`config.mk`:
```
export PLATFORM = asap7
export DESIGN_NAME = conved_maxpool_reader_flat
export DESIGN_NICKNAME = d
export VERILOG_FILES = /design/src/rtl/conved_maxpool_reader_pkg.sv /design/src/rtl/conved_maxpool_reader_if.sv /design/src/rtl/conved_maxpool_reader_max2.sv /design/src/rtl/conved_maxpool_reader.sv /design/src/flat_wrapper.sv
export SDC_FILE = /design/constraint.sdc
export NUM_CORES = 1
export LEC_CHECK = 0
export ABC_AREA = 1
export BUFFER_PORTS_ARGS = -buffer_cell BUFx4_ASAP7_75t_R
export CAP_MARGIN = 25
export CORE_AREA = 1 1 8.8 9
export CORNER = TC
export DETAILED_ROUTE_END_ITERATION = 10
export DIE_AREA = 0 0 9.8 10
export GPL_TIMING_DRIVEN = 0
export PLACE_DENSITY = 0.79
export SLEW_MARGIN = 40
export SYNTH_ARGS = -nofsm -noshare
export SYNTH_HDL_FRONTEND = slang
export SYNTH_SLANG_ARGS = --single-unit
```
`constraint.sdc`:
```
# times in ps, capacitances in fF
create_clock -name clk -period 893 [get_ports clk]
set_clock_uncertainty 10 [all_clocks]
set_input_delay 178.6 -clock clk [delete_from_list [all_inputs] [get_ports clk]]
set_output_delay 178.6 -clock clk [all_outputs]
set_load 5 [all_outputs]
```
`src/rtl/conved_maxpool_reader_pkg.sv`:
```
// Shared CNN types and sizing constants for the conved-map pooling stage.
package cnn_pkg;

    localparam int DATA_W    = 16;
    localparam int CON_SIZE  = 4;
    localparam int CON_ADDR  = 2;
    localparam int POOL_SIZE = CON_SIZE / 2;

    typedef enum logic [2:0] {
        IDLE,
        RD,
        DRAIN,
        OUT,
        DONE
    } pool_state_t;

endpackage

```
`src/rtl/conved_maxpool_reader_if.sv`:
```
// Bundle of the conved-memory read port, the pooled valid/ready output and status.
interface conved_maxpool_reader_if #(
    parameter int CON_ADDR = cnn_pkg::CON_ADDR,
    parameter int DATA_W   = cnn_pkg::DATA_W
);

    logic                       start;
    logic                       rd_en;
    logic        [CON_ADDR-1:0] rd_row;
    logic        [CON_ADDR-1:0] rd_col;
    logic signed [DATA_W-1:0]   rd_data;
    logic signed [DATA_W-1:0]   pool_data;
    logic        [CON_ADDR-2:0] pool_row;
    logic        [CON_ADDR-2:0] pool_col;
    logic                       pool_valid;
    logic                       pool_ready;
    logic                       busy;
    logic                       done;

    modport master (
        input  start, rd_data, pool_ready,
        output rd_en, rd_row, rd_col, pool_data, pool_row, pool_col,
               pool_valid, busy, done
    );

    modport slave (
        output start, rd_data, pool_ready,
        input  rd_en, rd_row, rd_col, pool_data, pool_row, pool_col,
               pool_valid, busy, done
    );

endinterface

```
`src/rtl/conved_maxpool_reader_max2.sv`:
```
// Two-input signed maximum; on a tie the b operand (the running max) is kept.
module max2_signed #(
    parameter int DATA_W = 16
) (
    input  logic signed [DATA_W-1:0] i_a,
    input  logic signed [DATA_W-1:0] i_b,
    output logic signed [DATA_W-1:0] o_y
);

    assign o_y = (i_a > i_b) ? i_a : i_b;

endmodule

```
`src/rtl/conved_maxpool_reader.sv`:
```
// Walks the conved map in 2x2 windows, one read per cycle, and emits the signed
// max of each window on a valid/ready port.
module conved_maxpool_reader #(
    parameter int CON_SIZE = cnn_pkg::CON_SIZE,
    parameter int CON_ADDR = cnn_pkg::CON_ADDR,
    parameter int DATA_W   = cnn_pkg::DATA_W
) (
    input  logic                    clk,
    input  logic                    reset,
    conved_maxpool_reader_if.master bus
);

    import cnn_pkg::*;

    localparam int                POOL_W   = CON_ADDR - 1;
    localparam logic [POOL_W-1:0] LAST_WIN = POOL_W'(CON_SIZE / 2 - 1);

    pool_state_t               r_state;
    pool_state_t               w_next_state;
    logic        [POOL_W-1:0]  r_win_r;
    logic        [POOL_W-1:0]  r_win_c;
    logic        [1:0]         r_k;
    logic        [1:0]         r_k_d;
    logic                      r_rd_vld_d;
    logic signed [DATA_W-1:0]  r_acc;
    logic signed [DATA_W-1:0]  w_max;
    logic                      w_last_win;

    assign w_last_win = (r_win_r == LAST_WIN) && (r_win_c == LAST_WIN);

    // NOTE: sequential state uses non-blocking assignments so every register
    // samples pre-edge values regardless of process ordering.
    always_ff @(posedge clk) begin
        if (reset) begin
            r_state <= IDLE;
        end else begin
            r_state <= w_next_state;
        end
    end

    // NOTE: the default assignment first keeps this combinational block from
    // inferring a latch on paths that do not assign the signal.
    always_comb begin
        w_next_state = r_state;
        unique case (r_state)
            IDLE:    if (bus.start) w_next_state = RD;
            RD:      if (r_k == 2'd3) w_next_state = DRAIN;
            DRAIN:   w_next_state = OUT;
            OUT:     if (bus.pool_ready) w_next_state = w_last_win ? DONE : RD;
            DONE:    w_next_state = IDLE;
            default: w_next_state = IDLE;
        endcase
    end

    // Read address is the window origin doubled plus the k offset: TL, TR, BL, BR.
    always_comb begin
        bus.rd_en      = 1'b0;
        bus.rd_row     = '0;
        bus.rd_col     = '0;
        bus.pool_valid = 1'b0;
        bus.pool_data  = '0;
        bus.pool_row   = '0;
        bus.pool_col   = '0;
        bus.busy       = 1'b0;
        bus.done       = 1'b0;
        unique case (r_state)
            RD: begin
                bus.rd_en  = 1'b1;
                bus.rd_row = {r_win_r, r_k[1]};
                bus.rd_col = {r_win_c, r_k[0]};
                bus.busy   = 1'b1;
            end
            DRAIN: begin
                bus.busy = 1'b1;
            end
            OUT: begin
                bus.pool_valid = 1'b1;
                bus.pool_data  = r_acc;
                bus.pool_row   = r_win_r;
                bus.pool_col   = r_win_c;
                bus.busy       = 1'b1;
            end
            DONE: begin
                bus.done = 1'b1;
                bus.busy = 1'b1;
            end
            default: ;
        endcase
    end

    always_ff @(posedge clk) begin
        if (reset) begin
            r_win_r <= '0;
            r_win_c <= '0;
            r_k     <= '0;
        end else begin
            unique case (r_state)
                IDLE: begin
                    if (bus.start) begin
                        r_win_r <= '0;
                        r_win_c <= '0;
                        r_k     <= '0;
                    end
                end
                RD: r_k <= r_k + 2'd1;
                OUT: begin
                    if (bus.pool_ready && !w_last_win) begin
                        if (r_win_c == LAST_WIN) begin
                            r_win_c <= '0;
                            r_win_r <= r_win_r + POOL_W'(1);
                        end else begin
                            r_win_c <= r_win_c + POOL_W'(1);
                        end
                    end
                end
                default: ;
            endcase
        end
    end

    max2_signed #(
        .DATA_W (DATA_W)
    ) u_max2 (
        .i_a (bus.rd_data),
        .i_b (r_acc),
        .o_y (w_max)
    );

    // Delayed strobe and k tag mark which cycle carries which window element.
    always_ff @(posedge clk) begin
        if (reset) begin
            r_rd_vld_d <= 1'b0;
            r_k_d      <= '0;
            r_acc      <= '0;
        end else begin
            r_rd_vld_d <= (r_state == RD);
            r_k_d      <= r_k;
            if (r_rd_vld_d) begin
                r_acc <= (r_k_d == 2'd0) ? bus.rd_data : w_max;
            end
        end
    end

endmodule

```
`src/flat_wrapper.sv`:
```
// flat-port wrapper written by rule: the top's interface ports become plain ports
module conved_maxpool_reader_flat import cnn_pkg::*;
#(
    parameter int CON_SIZE = cnn_pkg::CON_SIZE,
    parameter int CON_ADDR = cnn_pkg::CON_ADDR,
    parameter int DATA_W   = cnn_pkg::DATA_W
)
  (clk, reset, bus_start, bus_rd_data, bus_pool_ready, bus_rd_en, bus_rd_row, bus_rd_col, bus_pool_data, bus_pool_row, bus_pool_col, bus_pool_valid, bus_busy, bus_done);
  conved_maxpool_reader_if #(.CON_ADDR(CON_ADDR), .DATA_W(DATA_W)) bus_i ();
  input  logic clk;
  input  logic reset;
  input wire logic [$bits(bus_i.start)-1:0] bus_start;
  input wire logic [$bits(bus_i.rd_data)-1:0] bus_rd_data;
  input wire logic [$bits(bus_i.pool_ready)-1:0] bus_pool_ready;
  output wire logic [$bits(bus_i.rd_en)-1:0] bus_rd_en;
  output wire logic [$bits(bus_i.rd_row)-1:0] bus_rd_row;
  output wire logic [$bits(bus_i.rd_col)-1:0] bus_rd_col;
  output wire logic [$bits(bus_i.pool_data)-1:0] bus_pool_data;
  output wire logic [$bits(bus_i.pool_row)-1:0] bus_pool_row;
  output wire logic [$bits(bus_i.pool_col)-1:0] bus_pool_col;
  output wire logic [$bits(bus_i.pool_valid)-1:0] bus_pool_valid;
  output wire logic [$bits(bus_i.busy)-1:0] bus_busy;
  output wire logic [$bits(bus_i.done)-1:0] bus_done;
  assign bus_i.start = bus_start;
  assign bus_i.rd_data = bus_rd_data;
  assign bus_i.pool_ready = bus_pool_ready;
  assign bus_rd_en = bus_i.rd_en;
  assign bus_rd_row = bus_i.rd_row;
  assign bus_rd_col = bus_i.rd_col;
  assign bus_pool_data = bus_i.pool_data;
  assign bus_pool_row = bus_i.pool_row;
  assign bus_pool_col = bus_i.pool_col;
  assign bus_pool_valid = bus_i.pool_valid;
  assign bus_busy = bus_i.busy;
  assign bus_done = bus_i.done;
  conved_maxpool_reader #(.CON_SIZE(CON_SIZE), .CON_ADDR(CON_ADDR), .DATA_W(DATA_W)) u_core (.clk(clk), .reset(reset), .bus(bus_i));
endmodule
```
==> results.py, run 1 <==
metrics = {
    "setup_path": {
        "cp_common_cell": "BUFx2",
        "worstPathCellList": "INVx1 -> AND3x1 -> BUFx2 -> BUFx2 -> AND2x2 -> BUFx4",
        "worstPathArrival_ps": 322,
        "worstPathRequired_ps": 704,
        "slowest_stage": "DFFHQNx1",
        "cpPeakStageDelay_ps": 69,
        "crit_buf_inv": 4,
        "crit_fanout": 10,
        "crit_family": "buffers and inverters",
        "worstSetupStartpointType": "register",
        "crit_type": "register to output port",
        "endpoint_kind": "output port",
    },
    "clock_tree": {
        "clock_path_buffers": 2,
        "ctsResizeCount": 0,
        "postCtsSetupBuffers": 0,
        "hold_buffers": 0,
        "cts_num_sinks": 26,
        "clk_latency_ps": 52,
        "root_buffer": "BUFx2",
        "cts_buffers": 3,
        "cts.clk_slew.worst_paths_ps": 47,
        "cts.htree.levels": 1,
        "tritoncts": "built",
    },
    "pwr": {
        "leakage_nw": 35.2,
        "powerDensity_mw_per_mm2": 2740,
        "peakVddDrop_mv": 0.783,
    },
    "logic_synthesis": {
        "synth_top_area_cell": "DFFHQNx1",
        "synth.distinct_cells": 25,
        "syn_nets": 293,
        "netlist_instances": 273,
        "synth.avg_cell_area_um2": 0.117,
        "synth_area_um2": 31.9,
        "ys_async_sr_fraction_pct": 0,
        "yosysWarnings": 1,
        "yosysTopAreaCellShare_pct": 23.8,
        "yosysMostFrequentCell": "NAND2x1",
        "synth-seq-cells": 26,
        "yosysSeqAreaShare_pct": 23.8,
        "synth_common_cells": "NAND2x1 (49), INVx1 (32), AOI21x1 (29), AND2x2 (27)",
        "synth.area.top_cells": "DFFHQNx1 (24%), NAND2x1 (13%), AOI21x1 (11%), OAI21x1 (9.1%), AND2x2 (7.4%)",
        "synth_ff_type": "DFFHQNx1",
    },
    "routing": {
        "finalWirelength_um": 525,
        "dr.pass1.iters": 2,
        "routedWlPerCell_um": 1.38,
        "route.vias.total": 2232,
        "drtIter0Drc": 10,
        "drcViolationCount": 0,
        "ant_nets": 0,
        "viasPerCell": 5.87,
    },
    "floorplan": {
        "start_util_pct": 52.7,
        "fp.dieH_um": 10,
        "coreArea_um2": 60.5,
        "io_pins": 46,
        "die_x_um": 9.80,
        "fp-row-count": 29,
        "dieArea_um2": 98.0,
    },
    "sta": {
        "post-route-min-period_ps": 510,
        "fin_crit_sh_pct": 57.1,
        "slew_headroom_pct": 71.0,
        "fin_ws_ps": 383,
        "hold_slack_ps": 57.5,
        "setup_tns_ps": 0,
        "grt_setup_unrepaired": "no",
        "drv_slew": 0,
        "worstMarginPinSlew_ps": 92.8,
        "hold_violations": 0,
        "setup_viol": 0,
        "fmax_ghz": 1.96,
    },
    "status": {
        "status": "finished, final reports clean",
    },
    "layout": {
        "final_area_um2": 38.4,
        "final_nets": 343,
        "multi_input_area_um2": 22.0,
        "fin_cells": 380,
        "seqCellArea_um2": 7.58,
        "fillers": 370,
        "drive_above_1_share_pct": 37.6,
        "n_antenna_cell": 0,
        "syn_to_final_growth_pct": 20.6,
    },
    "grt": {
        "grt_pass1_wl_um": 910,
        "grt_usage_pct": 6.96,
        "overflow": 0,
        "grt_pass1_vias": 2267,
        "grt_max_degree": 16,
    },
    "worst_hold_path": {
        "worst_hold_path_type": "register to register",
    },
    "placed_design": {
        "placed_cells": 376,
        "place.gp.congestion": 0.506,
        "dpl.hpwl_um": 426,
        "io_buffers": 45,
        "dp_slack_ps": 424,
        "dpl_cell_area_um2": 38.2,
    },
    "run": {
        "drv_cap": 0,
    },
}
## path summary, 6_finish.rpt
path	from	endpoint	slack, ps	cells after the start
hold reg to reg	u_core.r_k[1]	u_core.r_k_d[1]	57	1
setup reg to reg	u_core.r_acc[12]	u_core.r_acc[14]	552	10
hold / removal	u_core.r_k[1]	u_core.r_k_d[1]	57	1
setup / recovery	u_core.r_state[0]	bus_pool_data[6]	383	6
## routing by layer
| layer | track usage (%) | wire length (um) | up-vias |
|---|---|---|---|
| M7 | 0 | 0 | - |
| M6 | 0 | 0 | 0 |
| M5 | 2.36 | 21 | 0 |
| M4 | 1.23 | 35 | 28 |
| M3 | 14.2 | 252 | 82 |
| M2 | 15.7 | 215 | 1170 |
| M1 | - | - | 952 |
## power by group
group	switching [W]	leakage, nW	internal [W]
Combinational	0.0000263	29.1	0.0000206
Clock	0.0000111	0.281	0.00000400
Sequential	0.00000387	5.77	0.0000393
## layout make-up
type / instances / share of cell area (%)
multi-input cells: 207 / 57.3
flip-flops and latches: 26 / 19.7
repair buffers: 45 / 11.9
well taps: 58 / 4.40
inverters: 32 / 3.64
plain buffers: 8 / 2.24
clock buffers: 3 / 0.569
clock inverters: 1 / 0.190
## cells in the final DEF, fill, tap and decap left out, types with 5 or more instances in the layout
master / count
OA21x2: 5
INVx1: 32
DFFHQNx1: 26
BUFx4: 45
AND2x2: 27
NAND2x1: 49
XNOR2x2: 10
OAI21x1: 25
BUFx2: 8
XOR2x2: 13
AOI21x1: 29
NOR2x1: 26
## metrics by stage
step	total power, W	utilization, %
3_5_place_dp	0.0000920	63.1
2_1_floorplan	0.0000826	-
4_1_cts	0.000106	63.6
5_1_grt	0.000109	63.6
3_3_place_gp	0.0000916	63.1
6_report	0.000105	63.6
## kinds of logic (layout without fill, tap and decap cells)
group	after synthesis	after routing	synth area share, %
and+or+nand+nor	117	117	33.3
AOI/OAI and AO/OA	66	66	23.7
buffers and inverters	40	89	7.09
DFF	26	26	23.8
xor gates and xnor gates	24	24	12.1
## registers in the layout (all words and copies together), names as in the netlist
name and flops:
u_core.r_acc 16, u_core.r_state 3, u_core.r_k 2, u_core.r_k_d 2, u_core.r_rd_vld_d 1, u_core.r_win_c 1
u_core.r_win_r 1
Note: power is estimated with default switching activity, not from simulation.
==> run 2: changes to the inputs <==
ABC_AREA = 0   (was 1)
CORE_AREA = 1 1 8.1 8.3   (was 1 1 8.8 9)
DIE_AREA = 0 0 9.1 9.3   (was 0 0 9.8 10)
PLACE_DENSITY = 0.8   (was 0.79)
clock period = 490 ps   (was 893 ps; I/O delays follow)
==> run 2 against run 1 <==
Via count is 15% lower; die area fell by 14%; worst setup slack worse by 330 ps; critical path depth increased by 1; area after synthesis fell by 17%; power grew 100%; final area decreased by 14%; largest power group unchanged; highest routed layer unchanged.
==> results.py, run 2 <==
metrics = {
    "pwr": {
        "switchingPower_w": 0.0000729,
        "swShare_pct": 34.5,
        "clkPwrFrac_pct": 14.2,
        "powerDensity_mw_per_mm2": 6420,
        "p_comb_share_pct": 43.6,
        "leakage_nw": 29.3,
        "p_int_w": 0.000138,
        "peakVddDrop_mv": 1.55,
        "seq_power_share_pct": 42.1,
        "total_power_w": 0.000211,
    },
    "sta": {
        "grt_setup_unrepaired": "no",
        "fin_ws_ps": 50.7,
        "post-route-min-period_ps": 439,
        "setup_viol": 0,
        "fin_crit_sh_pct": 89.7,
        "fmax_ghz": 2.28,
        "setup_tns_ps": 0,
        "hold_violations": 0,
        "slew_headroom_pct": 79.9,
        "drv_slew": 0,
        "worstMarginPinSlew_ps": 64.2,
    },
    "logic_synthesis": {
        "yosysSeqAreaShare_pct": 28.6,
        "yosysMostFrequentCell": "NOR2x1",
        "synth_area_um2": 26.5,
        "netlist_instances": 208,
        "syn_nets": 228,
        "synth.avg_cell_area_um2": 0.127,
        "synth.distinct_cells": 29,
        "yosysTopAreaCellShare_pct": 28.6,
        "yosysWarnings": 1,
        "synth_common_cells": "NOR2x1 (29), DFFHQNx1 (26), INVx1 (25), AND2x2 (23)",
        "ys_async_sr_fraction_pct": 0,
        "synth.area.top_cells": "DFFHQNx1 (29%), AOI221x1 (12%), NOR2x1 (9.6%), XOR2x2 (9.1%), AND2x2 (7.6%)",
        "synth_ff_type": "DFFHQNx1",
        "synth-seq-cells": 26,
        "synth_top_area_cell": "DFFHQNx1",
    },
    "run": {
        "drv_cap": 0,
    },
    "floorplan": {
        "fp-row-count": 26,
        "die_x_um": 9.10,
        "fp.dieH_um": 9.30,
        "dieArea_um2": 84.6,
        "io_pins": 46,
        "coreArea_um2": 49.7,
        "start_util_pct": 53.3,
    },
    "grt": {
        "grt_usage_pct": 7.31,
        "overflow": 0,
        "grt_max_degree": 15,
        "grt_pass1_vias": 1852,
        "grt_pass1_wl_um": 794,
    },
    "routing": {
        "viasPerCell": 6.15,
        "route.vias.total": 1901,
        "drtIter0Drc": 27,
        "ant_nets": 0,
        "routedWlPerCell_um": 1.57,
        "drcViolationCount": 0,
        "dr.pass1.iters": 4,
        "finalWirelength_um": 485,
    },
    "layout": {
        "drive_above_1_share_pct": 47.9,
        "top_regs": "u_core.r_acc: 16 flops, u_core.r_state: 3 flops",
        "n_antenna_cell": 0,
        "mostFrequentLayoutCells": "BUFx4 (45), NOR2x1 (29), DFFHQNx1 (26)",
        "fin_cells": 309,
        "final_nets": 278,
        "largest_reg_flops": 16,
        "syn_to_final_growth_pct": 24.3,
        "mostFrequentLayoutCell": "BUFx4",
        "top_register": "u_core.r_acc",
    },
    "setup_path": {
        "r2r_start": "u_core.r_acc[11]",
        "worstPathArrival_ps": 331,
        "crit_type": "register to output port",
        "worstSetupStartpointType": "register",
        "r2r_setup_slack_ps": 152,
        "worstPathRequired_ps": 382,
        "worst_r2r_endpoint": "u_core.r_acc[12]",
        "crit_fanout": 10,
        "reg2reg_depth": 8,
        "endpoint_kind": "output port",
    },
    "clock_tree": {
        "root_buffer": "BUFx2",
        "clk_latency_ps": 52,
        "tritoncts": "built",
        "postCtsSetupBuffers": 0,
        "hold_buffers": 0,
        "ctsResizeCount": 0,
        "cts_buffers": 3,
        "cts.htree.levels": 1,
        "clock_path_buffers": 2,
        "cts_num_sinks": 26,
        "cts.clk_slew.worst_paths_ps": 46,
    },
    "worst_hold_path": {
        "hold_depth": 2,
        "min_from": "reset",
        "hold_end": "u_core.r_k_d[0]",
        "worst_hold_path_type": "input pin to register",
    },
    "placed_design": {
        "place.gp.congestion": 0.538,
        "placed_cells": 305,
        "dpl.hpwl_um": 380,
        "dp_slack_ps": 108,
        "io_buffers": 45,
    },
    "status": {
        "status": "finished, final reports clean",
    },
}
run 2: stage by stage:
stage,cell area (um2),utilization (%),hold slack [ps]
global route,32.9,66.3,47.7
CTS,32.9,66.3,50.0
finish,32.9,66.3,50.4
floorplan,26.5,-,54.3
global placement,32.6,65.6,57.9
detailed placement,32.6,65.6,58.3
run 2: critical path: stages, from the launching register on:
cell and delay [ps]:
DFFHQNx1 57, BUFx2 30, NOR2x1 20, NAND2x1 21, BUFx2 44, BUFx2 51, NOR2x1 18, BUFx4 34
run 2: logic make-up after synthesis:
logic type	count (synthesis)	share of synthesized area [%]
AOI/OAI and AO/OA	46	25.3
xor gates and xnor gates	17	10.3
DFF	26	28.6
buffers and inverters	39	8.64
and+or+nand+nor	78	26.2
adders and majority gates	2	0.991
run 2: cell type report:
type,instances,area (um2)
timing repair buffer,45,4.59
buffer,13,1.14
clock buffer,4,0.335
multi-input combinational,143,16.6
inverter,26,1.15
tap,52,1.52
fill,262,16.7
sequential,26,7.58
run 2: worst max-delay path by stage:
stage | from | end | slack, ps | cells past startpoint
finish | u_core.r_state[0] | bus_pool_data[6] | 51 | 7
global route | u_core.r_state[0] | bus_pool_data[6] | 36 | 7
detailed placement | bus_rd_data[11] | u_core.r_acc[12] | 108 | 9
CTS | u_core.r_state[0] | bus_pool_data[6] | 50 | 7
floorplan | bus_rd_data[11] | u_core.r_acc[6] | 147 | 8
global placement | bus_rd_data[11] | u_core.r_acc[11] | 108 | 9
run 2: routing by layer:
layer | vias to the layer above | wire [um] | share of wire, % | track usage, %
M1 | 800 | - | - | -
M2 | 989 | 184 | 38 | 15.8
M3 | 83 | 237 | 49 | 14.4
M4 | 29 | 35 | 7.2 | 1.81
M5 | 0 | 28 | 5.8 | 3.60
M6 | 0 | 0 | 0 | 0
M7 | - | 0 | 0 | 0
run 2: power groups by stage:
stage | Clock, W | Sequential [W] | Combinational [W]
4_1_cts | 0.0000301 | 0.0000891 | 0.0000926
3_3_place_gp | 0 | 0.0000920 | 0.0000915
2_1_floorplan | 0 | 0.0000908 | 0.0000764
5_1_grt | 0.0000318 | 0.0000900 | 0.0000962
6_report | 0.0000301 | 0.0000890 | 0.0000922
3_5_place_dp | 0 | 0.0000921 | 0.0000922
==> run 3: changes to the inputs <==
CORE_AREA = 1.2 1.2 8.3 8.5   (was 1 1 8.1 8.3)
DIE_AREA = 0 0 9.5 9.7   (was 0 0 9.1 9.3)
==> run 3 against run 2 <==
Clock-buffer cell count stayed put; highest routed layer unchanged; clock power decreased by 3%; critical path depth stayed put; die area is 8.9% higher; worst setup slack better by 1.2 ps; register-to-register slack gained 3 ps.
==> results.py, run 3 (synthesis gave the netlist of run 2 again) <==
metrics = {
    "status": {
        "status": "finished, final reports clean",
    },
    "clock_tree": {
        "root_buffer": "BUFx2",
        "clock_path_buffers": 2,
        "clk_latency_ps": 51,
        "cts.htree.levels": 1,
        "tritoncts": "built",
        "ctsResizeCount": 0,
        "cts_num_sinks": 26,
        "cts.clk_slew.worst_paths_ps": 45,
        "cts_buffers": 3,
        "hold_buffers": 0,
        "postCtsSetupBuffers": 0,
    },
    "sta": {
        "slew_headroom_pct": 79.5,
        "post-route-min-period_ps": 438,
        "drv_slew": 0,
        "grt_setup_unrepaired": "no",
        "hold_violations": 0,
        "worstMarginPinSlew_ps": 65.6,
        "fmax_ghz": 2.28,
        "setup_tns_ps": 0,
        "setup_viol": 0,
        "fin_crit_sh_pct": 89.4,
    },
    "placed_design": {
        "dpl.hpwl_um": 382,
        "place.gp.congestion": 0.532,
        "placed_cells": 305,
        "io_buffers": 45,
    },
    "setup_path": {
        "crit_type": "register to output port",
        "endpoint_kind": "output port",
        "worstPathRequired_ps": 382,
        "crit_fanout": 10,
        "worstPathArrival_ps": 330,
        "worstSetupStartpointType": "register",
    },
    "routing": {
        "ant_nets": 0,
        "dr.pass1.iters": 4,
        "drtIter0Drc": 43,
        "viasPerCell": 6.30,
        "drcViolationCount": 0,
        "route.vias.total": 1947,
        "finalWirelength_um": 477,
        "routedWlPerCell_um": 1.54,
    },
    "grt": {
        "grt_pass1_wl_um": 817,
        "grt_usage_pct": 6.60,
        "grt_pass1_vias": 1943,
        "grt_max_degree": 15,
        "overflow": 0,
    },
    "run": {
        "drv_cap": 0,
    },
    "layout": {
        "final_nets": 278,
        "n_antenna_cell": 0,
        "mostFrequentLayoutCells": "BUFx4 (45), NOR2x1 (29), DFFHQNx1 (26)",
        "top_register": "u_core.r_acc",
        "fin_cells": 309,
        "syn_to_final_growth_pct": 24.3,
        "fillers": 280,
        "largest_reg_flops": 16,
        "drive_above_1_share_pct": 47.9,
        "top_regs": "u_core.r_acc: 16 flops, u_core.r_state: 3 flops",
        "mostFrequentLayoutCell": "BUFx4",
    },
    "pwr": {
        "leakage_nw": 29.3,
        "peakVddDrop_mv": 1.48,
        "powerDensity_mw_per_mm2": 6380,
        "total_power_w": 0.000210,
    },
    "floorplan": {
        "dieArea_um2": 92.2,
        "fp.dieH_um": 9.70,
        "io_pins": 46,
        "start_util_pct": 53.8,
        "coreArea_um2": 49.3,
        "fp-row-count": 26,
        "die_x_um": 9.50,
    },
    "worst_hold_path": {
        "worst_hold_path_type": "input pin to register",
    },
}
[run 3: area by class of cell]
type	instances	area [um2]	area share, %
Clock buffer	4	0.335	1.02
Sequential cell	26	7.58	23.0
Buffer	13	1.14	3.45
Inverter	26	1.15	3.50
Multi-Input combinational cell	143	16.6	50.5
Timing Repair Buffer	45	4.59	13.9
Tap cell	52	1.52	4.60
[run 3: where the power goes]
group          switching [W]  internal, W  total (W)
Clock              0.0000190    0.0000101  0.0000291
Sequential         0.0000110    0.0000780  0.0000890
Combinational      0.0000418    0.0000504  0.0000922
[run 3: final timing paths]
check,start,end,slack (ps),cells past startpoint
max reg2reg,u_core.r_acc[4],u_core.r_acc[7],155,8
min,reset,u_core.r_k_d[0],52,2
max,u_core.r_state[0],bus_pool_data[14],52,7
min reg2reg,u_core.r_k[1],u_core.r_k_d[1],59,1
[run 3: stage by stage]
stage,instance area [um2],utilization (%),hold WS (ps),setup slack [ps]
after CTS,32.9,66.8,52.0,51.2
after global routing,32.9,66.8,50.9,33.6
after floorplan,26.5,-,54.3,147
after detailed placement,32.6,66.2,59.4,110
after global placement,32.6,66.2,57.6,111
final,32.9,66.8,52.2,51.9
[run 3: routing by layer]
layer	global-route usage (%)	up-vias	wire (um)
M3	13.1	83	227
M4	1.88	25	34
M7	0	-	0
M2	14.3	1039	189
M6	0	0	0
M5	2.71	0	26
M1	-	800	-
[run 3: worst max-delay path, stage by stage, from the launching register on]
cell and delay [ps]:
DFFHQNx1 57, BUFx2 30, NOR2x1 20, NAND2x1 20
BUFx2 44, BUFx2 52, NOR2x1 19, BUFx4 34
